<file path="config.mk">
export PLATFORM = ihp-sg13g2
export DESIGN_NAME = cw_sequencer_flat
export DESIGN_NICKNAME = d
export VERILOG_FILES = /design/src/rtl/cw_sequencer_if.sv /design/src/rtl/cw_sequencer.sv /design/src/flat_wrapper.sv
export SDC_FILE = /design/constraint.sdc
export NUM_CORES = 1
export LEC_CHECK = 0
export ABC_AREA = 1
export BUFFER_PORTS_ARGS = -buffer_cell sg13g2_buf_4
export CAP_MARGIN = 20
export CORE_AREA = 17 17 163 166
export CTS_CLUSTER_DIAMETER = 150
export DETAILED_ROUTE_END_ITERATION = 6
export DIE_AREA = 0 0 180 183
export HOLD_SLACK_MARGIN = 0.1
export PLACE_DENSITY_LB_ADDON = 0.1
export RECOVER_POWER = 100
export SLEW_MARGIN = 0
export SYNTH_ARGS = -nofsm -noshare
export SYNTH_HDL_FRONTEND = slang
export SYNTH_SLANG_ARGS = --single-unit
</file>
<file path="constraint.sdc">
create_clock -name clock -period 4.9 [get_ports clock]
set_clock_uncertainty 0.05 [all_clocks]
set_input_delay 0.98 -clock clock [delete_from_list [all_inputs] [get_ports clock]]
set_output_delay 0.98 -clock clock [all_outputs]
set_load 0.005 [all_outputs]
</file>
<file path="src/rtl/cw_sequencer_if.sv">
// rtl/cw_sequencer_if.sv - decoder/datapath-side signal bundle of the control-word sequencer
//
// Purpose: groups every non-clock, non-reset signal of cw_sequencer.
// Ports (slave view = the sequencer):
//   in : stall, instr_in[31:0], status_in[4:0], cw_in[32:0]
//   out: cur_instr[31:0], state[1:0], status[4:0], cw_out[32:0],
//        retire, retired_count[CNT_W-1:0], halted, error
interface cw_sequencer_if #(
  parameter int CNT_W = 32
);
  logic             stall;
  logic [31:0]      instr_in;
  logic [4:0]       status_in;
  logic [32:0]      cw_in;
  logic [31:0]      cur_instr;
  logic [1:0]       state;
  logic [4:0]       status;
  logic [32:0]      cw_out;
  logic             retire;
  logic [CNT_W-1:0] retired_count;
  logic             halted;
  logic             error;

  modport master (
    output stall, instr_in, status_in, cw_in,
    input  cur_instr, state, status, cw_out, retire, retired_count, halted, error
  );

  modport slave (
    input  stall, instr_in, status_in, cw_in,
    output cur_instr, state, status, cw_out, retire, retired_count, halted, error
  );
endinterface

</file>
<file path="src/rtl/cw_sequencer.sv">
// rtl/cw_sequencer.sv - multicycle control sequencer with control-word gating
//
// Purpose: holds the sequencer state, instruction and status registers,
// forwards the decoder control word to the datapath with its side effects
// suppressed during stall/halt/reset, counts retired instructions and flags
// illegal next-state encodings.
// Ports:
//   clock - rising-edge clock
//   reset - synchronous active-high reset
//   bus   - cw_sequencer_if.slave (see interface file for the signal list)
//
// Control-word layout: [32] alu_en [31] alu_bs [30:26] alu_fs [25] rf_b_en
// [24:20] rf_sa [19:15] rf_sb [14:10] rf_da [9] rf_w [8] ram_en [7] ram_w
// [6] pc_en [5:4] pc_fs [3] pc_is [2] status_ld [1:0] next_state
module cw_sequencer #(
  parameter int CNT_W = 32
) (
  input  logic          clock,
  input  logic          reset,
  cw_sequencer_if.slave bus
);

  localparam int B_RF_W      = 9;
  localparam int B_RAM_W     = 7;
  localparam int B_STATUS_LD = 2;

  logic [1:0]       state_q;
  logic [31:0]      ir_q;
  logic [4:0]       status_q;
  logic [CNT_W-1:0] count_q;
  logic             retire_q;
  logic             halted_q;
  logic             error_q;

  logic       active;
  logic       halt_hit;
  logic       go;
  logic [1:0] next_st;
  logic       illegal;

  always_comb begin
    active   = !reset && !bus.stall && !halted_q;
    // An all-zero fetch is a halt: the cycle is treated as a no-op, so it
    // neither sequences nor retires.
    halt_hit = active && (state_q == 2'b00) && (bus.instr_in == 32'h0000_0000);
    go       = active && !halt_hit;
    next_st  = bus.cw_in[1:0];
    illegal  = (next_st == 2'b11);
  end

  always_comb begin
    bus.cw_out = bus.cw_in;
    if (!go) begin
      bus.cw_out[B_RF_W]      = 1'b0;
      bus.cw_out[B_RAM_W]     = 1'b0;
      bus.cw_out[B_STATUS_LD] = 1'b0;
      bus.cw_out[5:4]         = 2'b00;
      bus.cw_out[1:0]         = state_q;
    end
  end

  assign bus.cur_instr     = (state_q == 2'b00) ? bus.instr_in : ir_q;
  assign bus.state         = state_q;
  assign bus.status        = status_q;
  assign bus.retire        = retire_q;
  assign bus.retired_count = count_q;
  assign bus.halted        = halted_q;
  assign bus.error         = error_q;

  always_ff @(posedge clock) begin
    if (reset) begin
      state_q  <= 2'b00;
      ir_q     <= 32'h0000_0000;
      status_q <= 5'b00000;
      count_q  <= '0;
      retire_q <= 1'b0;
      halted_q <= 1'b0;
      error_q  <= 1'b0;
    end else begin
      retire_q <= 1'b0;
      if (halt_hit) begin
        halted_q <= 1'b1;
      end
      if (go) begin
        if (state_q == 2'b00) begin
          ir_q <= bus.instr_in;
        end
        if (bus.cw_in[B_STATUS_LD]) begin
          status_q <= bus.status_in;
        end
        // Illegal encoding collapses to the fetch state and still retires.
        if (illegal) begin
          state_q <= 2'b00;
          error_q <= 1'b1;
        end else begin
          state_q <= next_st;
        end
        if (illegal || next_st == 2'b00) begin
          retire_q <= 1'b1;
          count_q  <= count_q + CNT_W'(1);
        end
      end
    end
  end

endmodule

</file>
<file path="src/flat_wrapper.sv">
// flat-port wrapper written by rule: the top's interface ports become plain ports
module cw_sequencer_flat 
#(
  parameter int CNT_W = 32
)
  (clock, reset, bus_stall, bus_instr_in, bus_status_in, bus_cw_in, bus_cur_instr, bus_state, bus_status, bus_cw_out, bus_retire, bus_retired_count, bus_halted, bus_error);
  cw_sequencer_if #(.CNT_W(CNT_W)) bus_i ();
  input  logic clock;
  input  logic reset;
  input wire logic [$bits(bus_i.stall)-1:0] bus_stall;
  input wire logic [$bits(bus_i.instr_in)-1:0] bus_instr_in;
  input wire logic [$bits(bus_i.status_in)-1:0] bus_status_in;
  input wire logic [$bits(bus_i.cw_in)-1:0] bus_cw_in;
  output wire logic [$bits(bus_i.cur_instr)-1:0] bus_cur_instr;
  output wire logic [$bits(bus_i.state)-1:0] bus_state;
  output wire logic [$bits(bus_i.status)-1:0] bus_status;
  output wire logic [$bits(bus_i.cw_out)-1:0] bus_cw_out;
  output wire logic [$bits(bus_i.retire)-1:0] bus_retire;
  output wire logic [$bits(bus_i.retired_count)-1:0] bus_retired_count;
  output wire logic [$bits(bus_i.halted)-1:0] bus_halted;
  output wire logic [$bits(bus_i.error)-1:0] bus_error;
  assign bus_i.stall = bus_stall;
  assign bus_i.instr_in = bus_instr_in;
  assign bus_i.status_in = bus_status_in;
  assign bus_i.cw_in = bus_cw_in;
  assign bus_cur_instr = bus_i.cur_instr;
  assign bus_state = bus_i.state;
  assign bus_status = bus_i.status;
  assign bus_cw_out = bus_i.cw_out;
  assign bus_retire = bus_i.retire;
  assign bus_retired_count = bus_i.retired_count;
  assign bus_halted = bus_i.halted;
  assign bus_error = bus_i.error;
  cw_sequencer #(.CNT_W(CNT_W)) u_core (.clock(clock), .reset(reset), .bus(bus_i));
endmodule
</file>
==> results of run 1 <==
-- layer usage --
layer | track usage (%) | vias to the layer above | part of all wire [%]
Metal1 | - | 2054 | -
Metal2 | 15.9 | 1567 | 52
Metal3 | 11.5 | 24 | 47
Metal4 | 0.0275 | 0 | 0.96
Metal5 | 0 | - | 0
-- per-stage QoR --
step | area, sq um | cells | util [%] | power [mW] | setup WS [ps]
finish | 10300 | 737 | 49.1 | 1.66 | 1510
global route | 10300 | 737 | 49.1 | 1.72 | 1240
CTS | 10300 | 737 | 49.3 | 1.68 | 1680
detailed placement | 9520 | 714 | 45.6 | 0.977 | 1690
global placement | 9520 | 714 | 45.6 | 0.976 | 1710
floorplan | 7840 | 605 | - | 0.914 | 1970
-- power groups by stage --
stage | clock network (mW) | logic, mW | registers, mW
3_3_place_gp | 0 | 0.122 | 0.854
5_1_grt | 0.740 | 0.132 | 0.847
6_report | 0.697 | 0.116 | 0.847
2_1_floorplan | 0 | 0.0603 | 0.853
4_1_cts | 0.712 | 0.124 | 0.847
3_5_place_dp | 0 | 0.123 | 0.854
-- synthesized netlist by cell type (all sizes together) --
cell and instances:
nand2 90, inv 86, dfrbpq 74, o21ai 73, buf 50, a21oi 49
nor2 49, nor3 25, nor2b 8, nand3 4, nand4 4, nor4 4
xnor2 4, and2 3, and3 3, nand2b 3, nand3b 1, tiehi 1
xor2 1
-- critical path, delay by kind of cell --
| kind | cells | cell delay [ps] |
|---|---|---|
| AO/OA/AOI/OAI | 1 | 80 |
| buffers and inverters | 3 | 620 |
| AND/OR/NAND/NOR | 8 | 670 |
-- logic make-up after synthesis --
logic type	count (synthesis)	share of synthesized area, %
flops	74	49.6
xor+xnor	5	0.993
compound gates	122	15.1
simple gates	194	22.3
buf+inv	136	11.9
other cells	1	0.0993
-- layout by cell type, fill, tap and decap left out, drive strengths merged --
| cell | instances |
|---|---|
| dlygate4sd2 | 81 |
| buf | 95 |
| inv | 92 |
| nor4 | 4 |
| nand4 | 4 |
| and2 | 3 |
| tiehi | 74 |
| nand3b | 1 |
| nand2 | 90 |
| a21oi | 49 |
| and3 | 3 |
| dfrbpq | 74 |
| nand2b | 3 |
| nor2b | 8 |
| xnor2 | 4 |
| nor2 | 49 |
| nand3 | 4 |
| nor3 | 25 |
| o21ai | 73 |
| xor2 | 1 |
-- state kept, by name (all words and copies together), names as in the netlist --
name / flops
u_core.bus.retire: 1
u_core.bus.status: 5
u_core.ir_q: 32
u_core.bus.halted: 1
u_core.bus.error: 1
u_core.bus.state: 2
u_core.bus.retired_count: 32
-- final cells by class --
cell class / instances / area share, %
sequential: 74 / 35.4
multi-input combinational: 321 / 27.0
timing repair buffer: 159 / 20.2
clock buffer: 17 / 7.31
tie: 74 / 5.24
inverter: 86 / 4.65
clock inverter: 6 / 0.319
-- worst min-delay path by stage --
stage	to	cells past startpoint	start
after floorplan	u_core.ir_q[29]	2	u_core.ir_q[29]
after global placement	u_core.bus.status[4]	2	u_core.bus.status[4]
after detailed placement	u_core.bus.status[0]	2	u_core.bus.status[0]
after CTS	u_core.bus.status[0]	2	u_core.bus.status[0]
after global routing	u_core.bus.status[1]	2	u_core.bus.status[1]
final	u_core.bus.status[0]	2	u_core.bus.status[0]
==> impl_metrics.yaml, run 1 <==
drt:
  vias_per_cell: 4.95
  drtPass1Iterations: 4
  drt_wl_total_mm: 16.1
  post_drt_wl_per_cell_um: 21.8
  drc: 0
  wl_metal4_um: 154
  metal2_length_mm: 8.37
  via_count: 3645
  first_iter_violations: 178
  ant_nets: 0
  routed-wl-metal3_mm: 7.55
cts:
  htreeDepth: 4
  cts_setup_buffers: 0
  clockRootBuffer: "buf_8"
  cts.sinks: 74
  cts_buffer_depth: 2
  cts_tree: "built"
  cts_hold_buf: 0
  worstSkewPairLatency_ps: 290
  path_clk_slew_ps: 30
  postCtsResizedCells: 0
  cts_buffers: 17
floorplan:
  ioPinCount: 180
  die-area_sq_mm: 0.0329
  n_tap_cell: 0
  floorplan.die.height_um: 183
  die_w_um: 180
  rows: 38
  core_area_sq_mm: 0.0209
  start_util_pct: 35.0
sta:
  min_period_over_period_pct: 69.1
  drv_slew: 0
  hold_violations: 0
  fmax_mhz: 295
  timing.final.crit_period_ps: 3390
  finalHoldWorstSlack_ps: 231
  rsz0062_at_grt: "no"
  drv_fanout: 1
  relSlewSlack_pct: 87.9
  worstMarginPinSlew_ps: 302
  setup_viol_count_final: 0
  finalSetupTns_ps: 0
yosys:
  yosysSeqAreaShare_pct: 49.6
  synth_cell_type_count: 28
  yosys_warnings: 1
  syn_area_per_cell_sq_um: 13.7
  ys_seq_elements: 74
  netlist.area_leader.share_pct: 49.6
  ys_top_cells_by_area: "dfrbpq_1 (50%), o21ai_1 (9.1%), nand2_1 (7.9%), inv_1 (6.1%), a21oi_1 (6.1%)"
  netlist_area_sq_mm: 0.00731
  yosysTopAreaCell: "dfrbpq_1"
  syn_inst: 532
finish:
  diodes: 0
  multi_input_area_sq_mm: 0.00276
  syn_to_final_growth_pct: 40.3
  final_net_count: 806
  fill_cells: 1273
  drive_gt1_share_pct: 10.3
  seqCellArea_sq_mm: 0.00363
critical_path:
  critPathKind: "input pin to output pin"
  cp_slowest_cell: "dlygate4sd2_1"
  cp-endpoint: "bus_cw_out[0]"
  reg2reg_depth: 14
  r2r-end: "u_core.bus.retired_count[31]"
  timing.rr.start: "u_core.bus.retired_count[5]"
  crit_fanout: 7
  path_common_cell: "nand2_1"
  startpoint: "bus_instr_in[20]"
  endpoint_kind: "output pin"
  cp_data_required_time_ps: 3870
  path_cells: "dlygate4sd2_1, nor2_1, nand2_1, nor2_1, nand2_1, nor2b_1, nand2_1, nand2_1, buf_1, nand2_1, o21ai_1, dlygate4sd2_1"
  arrival_ps: 2360
  cpPeakStageDelay_ps: 250
  ff2ff_setup_slack_ps: 2340
  worstSetupStartpointType: "input pin"
place:
  place_congestion: 0.543
  hpwl_mm: 13.4
  port_buffers: 127
grt:
  grt_pass1_vias: 3776
  grt_first_pass_wirelength_mm: 25.0
  overflow: 0
  grt_use_total_pct: 6.72
  grt_max_degree: 17
  grt_antenna_before_repair: 0
run_status:
  outcome: "finished, violations left"
  violations: "fanout limit"
power_and_ir_drop:
  peakVddDrop_mv: 10.9
  seqPwrFrac_pct: 51.0
  p_sw_share_pct: 16.3
  p_per_area_mw_per_mm2: 162
  p_clk_share_pct: 42.0
  comb_power_share_pct: 7.0
  p_sw_mw: 0.270
  leakagePower_nw: 710
  p_int_mw: 1.39
job:
  maxCapViolCount: 0
worst_hold_path:
  hp-class: "register to register"
(Power assumes the default switching activity.)
==> run 2: changes to the inputs <==
Clock period 4.9 ns to 2.97 ns, I/O delays scaled along.
==> run 2 against run 1 <==
Compared with the run above:
- largest power group unchanged
- the flow still finishes with violations (fanout limit)
- die area is the same
- final cell count increased by 0.27%
- setup slack worse by 1100 ps
- hold slack got worse by 1.1 ps
- routed wire length up 4.2%
- power grew 65%
- flip-flop and latch count stayed put
- clock power increased by 65%
- global-route usage increased by 0.15 points
- via count up 1.3%
- critical path type is now input pin to register
- critical endpoint is now u_core.bus.retired_count[13]
==> impl_metrics.yaml, run 2 (synthesis gave the netlist of run 1 again) <==
run_status:
  outcome: "finished, violations left"
  violations: "fanout limit"
cts:
  cts_tree: "built"
  clockRootBuffer: "buf_8"
  worstSkewPairLatency_ps: 290
  cts_setup_buffers: 0
  cts_buffer_depth: 2
  cts_hold_buf: 0
  cts.sinks: 74
  htreeDepth: 4
  cts_buffers: 17
  path_clk_slew_ps: 30
  postCtsResizedCells: 0
sta:
  drv_slew: 0
  drv_fanout: 1
  min_period_over_period_pct: 85.3
  rsz0062_at_grt: "no"
  setup_viol_count_final: 0
  relSlewSlack_pct: 87.5
  finalSetupTns_ps: 0
  finalHoldWorstSlack_ps: 230
  hold_violations: 0
  timing.final.crit_period_ps: 2530
  fmax_mhz: 395
  worstMarginPinSlew_ps: 313
drt:
  routed-wl-metal3_mm: 7.58
  first_iter_violations: 184
  drtPass1Iterations: 4
  vias_per_cell: 4.99
  ant_nets: 0
  drt_wl_total_mm: 16.8
  drc: 0
  metal2_length_mm: 9.01
  via_count: 3691
  post_drt_wl_per_cell_um: 22.7
  topRoutingLayerUsed: "Metal4"
  wl_metal4_um: 166
critical_path:
  cp_slowest_cell: "nand2_1"
  cp_num_buf_inv: 4
  worstSetupStartpointType: "input pin"
  path_cells: "buf_4, inv_4, nand2_2, nor2_1, nand2_1, nor2b_1, nand2_1, nand2_1, inv_1, nand2_1, nor2b_1, nand2_1, nor3_1, and3_1, nand2b_1, nor4_1, nand2_1, inv_1, nor2_1, nor3_1"
  crit_fanout: 8
  cpPeakStageDelay_ps: 240
  cp_top_family: "simple AND/OR/NAND/NOR gates"
  critPathKind: "input pin to register"
  timing.rr.start: "u_core.bus.state[1]"
  cp_data_required_time_ps: 3080
  path_common_cell: "nand2_1"
  arrival_ps: 2640
  startpoint: "reset"
  endpoint_kind: "register"
place:
  dpl_cell_area_sq_mm: 0.00954
  place_congestion: 0.538
  port_buffers: 127
  hpwl_mm: 14.0
  placed_cells: 716
floorplan:
  die-area_sq_mm: 0.0329
  core_area_sq_mm: 0.0209
  n_tap_cell: 0
  floorplan.die.height_um: 183
  ioPinCount: 180
  rows: 38
  start_util_pct: 35.0
  die_w_um: 180
finish:
  fin_cells: 739
  layout_common_cells: "inv_1 (89), nand2_1 (83), dlygate4sd2_1 (79)"
  final_net_count: 808
  diodes: 0
  fin_util_pct: 49.2
  stdcell_area_sq_mm: 0.0103
  fill_cells: 1282
  final_common_cell: "inv_1"
  syn_to_final_growth_pct: 40.6
  drive_gt1_share_pct: 10.7
grt:
  grt_pass1_vias: 3785
  grt_antenna_before_repair: 0
  grt_use_total_pct: 6.87
  grt_max_degree: 17
  overflow: 0
  grt_first_pass_wirelength_mm: 25.6
power_and_ir_drop:
  p_int_mw: 2.29
  leakagePower_nw: 708
  p_clk_share_pct: 42.0
  p_sw_mw: 0.450
  comb_power_share_pct: 7.0
  seqPwrFrac_pct: 51.0
  p_per_area_mw_per_mm2: 267
  peakVddDrop_mv: 2.77
  p_sw_share_pct: 16.4
job:
  maxCapViolCount: 0
worst_hold_path:
  min_from: "u_core.bus.status[4]"
  hp-class: "register to register"
==> run 2: worst register-to-register path, stage by stage, from the launching register on <==
cell      delay (ps)
dfrbpq_1         190
nor2_1           130
nand2b_1          80
nor2_1            40
nand2_1           30
nor2b_1           30
nand2_1           70
nand2_1          160
inv_1            100
nand2_1          240
nor2b_1          170
nand2_1          100
nor3_1           180
and3_1           190
nand2b_1          70
nor4_1           210
nand2_1          110
inv_1             60
nor2_1            40
nor3_1            70
==> run 2: per-layer routing <==
layer | vias up | track usage, %
Metal2 | 1599 | 16.9
Metal4 | 0 | 0.0275
Metal3 | 36 | 11.3
Metal5 | - | 0
Metal1 | 2056 | -
==> run 2: through the flow <==
step	total power, mW	worst slack [ps]
floorplan	1.51	766
finish	2.74	437
global placement	1.61	337
detailed placement	1.61	302
CTS	2.78	537
global route	2.84	145
==> run 2: area by class of cell <==
| class | instances | area [sq um] | area share (%) |
|---|---|---|---|
| multi-input cells | 321 | 2780 | 27.0 |
| clock buffers | 17 | 749 | 7.29 |
| flip-flops and latches | 74 | 3630 | 35.3 |
| clock inverters | 6 | 32.7 | 0.318 |
| repair buffers | 161 | 2080 | 20.2 |
| tie cells | 74 | 537 | 5.23 |
| inverters | 86 | 477 | 4.64 |
==> run 2: path summary, 6_finish.rpt <==
| path | to | slack, ps | cells past startpoint |
|---|---|---|---|
| max | u_core.bus.retired_count[13] | 440 | 20 |
| min | u_core.bus.status[4] | 230 | 2 |
| max reg2reg | u_core.bus.retired_count[13] | 520 | 19 |
| min reg2reg | u_core.bus.status[4] | 230 | 2 |
==> run 2: power by group through the flow <==
stage	Sequential (mW)	Clock (mW)	Combinational [mW]
finish	1.40	1.15	0.192
global route	1.40	1.22	0.218
CTS	1.40	1.18	0.206
detailed placement	1.41	0	0.205
global placement	1.41	0	0.204
floorplan	1.41	0	0.0994
==> run 3: changes to the inputs <==
--- a/config.mk
+++ b/config.mk
@@ -14,5 +14,5 @@
 export DIE_AREA = 0 0 180 183
 export HOLD_SLACK_MARGIN = 0.1
-export PLACE_DENSITY_LB_ADDON = 0.1
+export PLACE_DENSITY = 0.68
 export RECOVER_POWER = 100
 export SLEW_MARGIN = 0
==> constraint.sdc (replaced) <==
create_clock -name clock -period 2.97 [get_ports clock]
set_clock_uncertainty 0.05 [all_clocks]
set_input_delay 0.1485 -clock clock [delete_from_list [all_inputs] [get_ports clock]]
set_output_delay 0.1485 -clock clock [all_outputs]
set_load 0.005 [all_outputs]
==> run 3 against run 2 <==
Compared with the run above:
- the run still ends with fanout limit unresolved
- hold slack worse by 100 ps
- global-route usage is 0.19 points lower
- clock power about the same
==> impl_metrics.yaml, run 3 (synthesis gave the netlist of run 1 again) <==
grt:
  grt_antenna_before_repair: 0
  grt_max_degree: 17
  overflow: 0
  grt_use_total_pct: 6.68
  grt_first_pass_wirelength_mm: 24.9
  grt_pass1_vias: 3858
floorplan:
  die_w_um: 180
  core_area_sq_mm: 0.0209
  start_util_pct: 35.0
  die-area_sq_mm: 0.0329
  rows: 38
  ioPinCount: 180
  n_tap_cell: 0
  floorplan.die.height_um: 183
sta:
  relSlewSlack_pct: 87.3
  timing.final.crit_period_ps: 2580
  worstMarginPinSlew_ps: 317
  drv_fanout: 1
  drv_slew: 0
  fmax_mhz: 388
  finalHoldWorstSlack_ps: 126
  hold_violations: 0
  setup_viol_count_final: 0
  min_period_over_period_pct: 86.9
  rsz0062_at_grt: "no"
  finalSetupTns_ps: 0
cts:
  worstSkewPairLatency_ps: 290
  htreeDepth: 4
  postCtsResizedCells: 0
  path_clk_slew_ps: 30
  clockRootBuffer: "buf_8"
  cts_buffers: 17
  cts.sinks: 74
  cts_setup_buffers: 0
  cts_tree: "built"
  cts_buffer_depth: 2
power_and_ir_drop:
  p_per_area_mw_per_mm2: 264
  leakagePower_nw: 707
  peakVddDrop_mv: 4.12
finish:
  diodes: 0
  fin_cells: 747
  layout_common_cells: "inv_1 (88), nand2_1 (83), dlygate4sd2_1 (77)"
  drive_gt1_share_pct: 10.6
  final_common_cell: "inv_1"
  syn_to_final_growth_pct: 42.4
  fill_cells: 1263
  final_net_count: 816
drt:
  drt_wl_total_mm: 16.4
  vias_per_cell: 5.10
  via_count: 3812
  drc: 0
  drtPass1Iterations: 4
  first_iter_violations: 137
  post_drt_wl_per_cell_um: 21.9
  ant_nets: 0
critical_path:
  cp_slowest_cell: "dlygate4sd3_1"
  ff2ff_setup_slack_ps: 430
  critPathKind: "input pin to register"
  path_common_cell: "nand2_1"
  timing.rr.start: "u_core.bus.state[1]"
  startpoint: "reset"
  worstSetupStartpointType: "input pin"
  crit_fanout: 8
  endpoint_kind: "register"
  cp_data_required_time_ps: 3100
  cpPeakStageDelay_ps: 350
  arrival_ps: 2710
  path_cells: "dlygate4sd3_1, buf_4, inv_4, nand2_1, nor2_1, nand2_1, nor2b_1, nand2_1, nand4_1, nor3_1, nand4_1, nor3_1, nand3_1, nor3_1, nand3_1, nand2_1, nand2_1, nor2b_2"
place:
  placed_cells: 714
  place_congestion: 0.573
  hpwl_mm: 13.6
  port_buffers: 127
job:
  maxCapViolCount: 0
worst_hold_path:
  hp-class: "input pin to register"
  min_from: "bus_instr_in[2]"
run_status:
  outcome: "finished, violations left"
  violations: "fanout limit"
==> run 3: cell types whose count changed in the layout (fill, tap and decap cells not counted), sizes merged <==
cell and change:
dlygate4sd2 -2, dlygate4sd3 +10
==> run 3: area by class of cell <==
type	count	area [sq um]	area share, %
clock buffers	17	749	7.20
clock inverters	6	32.7	0.314
multi-input cells	321	2770	26.7
repair buffers	169	2210	21.2
flip-flops and latches	74	3630	34.8
inverters	86	479	4.60
tie cells	74	537	5.16
==> run 3: path summary, 6_finish.rpt <==
kind / endpoint / cells after the start
worst max-delay path: u_core.bus.retired_count[31] / 18
worst min-delay path: u_core.ir_q[2] / 5
worst max register to register: u_core.bus.retired_count[31] / 16
worst min register to register: u_core.bus.status[4] / 2
==> run 3: report_power, final <==
group / switching, mW / total [mW] / internal (mW)
combinational: 0.104 / 0.201 / 0.0966
clock: 0.335 / 1.15 / 0.811
sequential: 0.00577 / 1.40 / 1.39
total: 0.446 / 2.75 / 2.30
==> run 3: critical path, delay by kind of cell <==
| kind | cells | cell delay (ps) |
|---|---|---|
| AND/OR/NAND/NOR | 15 | 2030 |
| buffers and inverters | 3 | 510 |
==> run 3: timing repair <==
action,in CTS,in global routing
hold endpoints to repair,15,0
setup endpoints to repair,0,0
hold buffers,10,0
==> run 3: through the flow <==
stage	worst slack [ps]	power (mW)	util (%)	instance area [sq um]
final	390	2.75	49.8	10400
after CTS	481	2.79	50.1	10500
after global routing	127	2.83	49.8	10400
after global placement	649	1.61	45.6	9520
after floorplan	1110	1.51	-	7840
after detailed placement	533	1.61	45.6	9520
==> run 3: routing by layer <==
layer	GRT usage (%)	wire length, um	part of all wire, %
Metal4	0.0688	148	0.90
Metal3	11.1	7640	47
Metal2	16.1	8600	52
Metal5	0	0	0
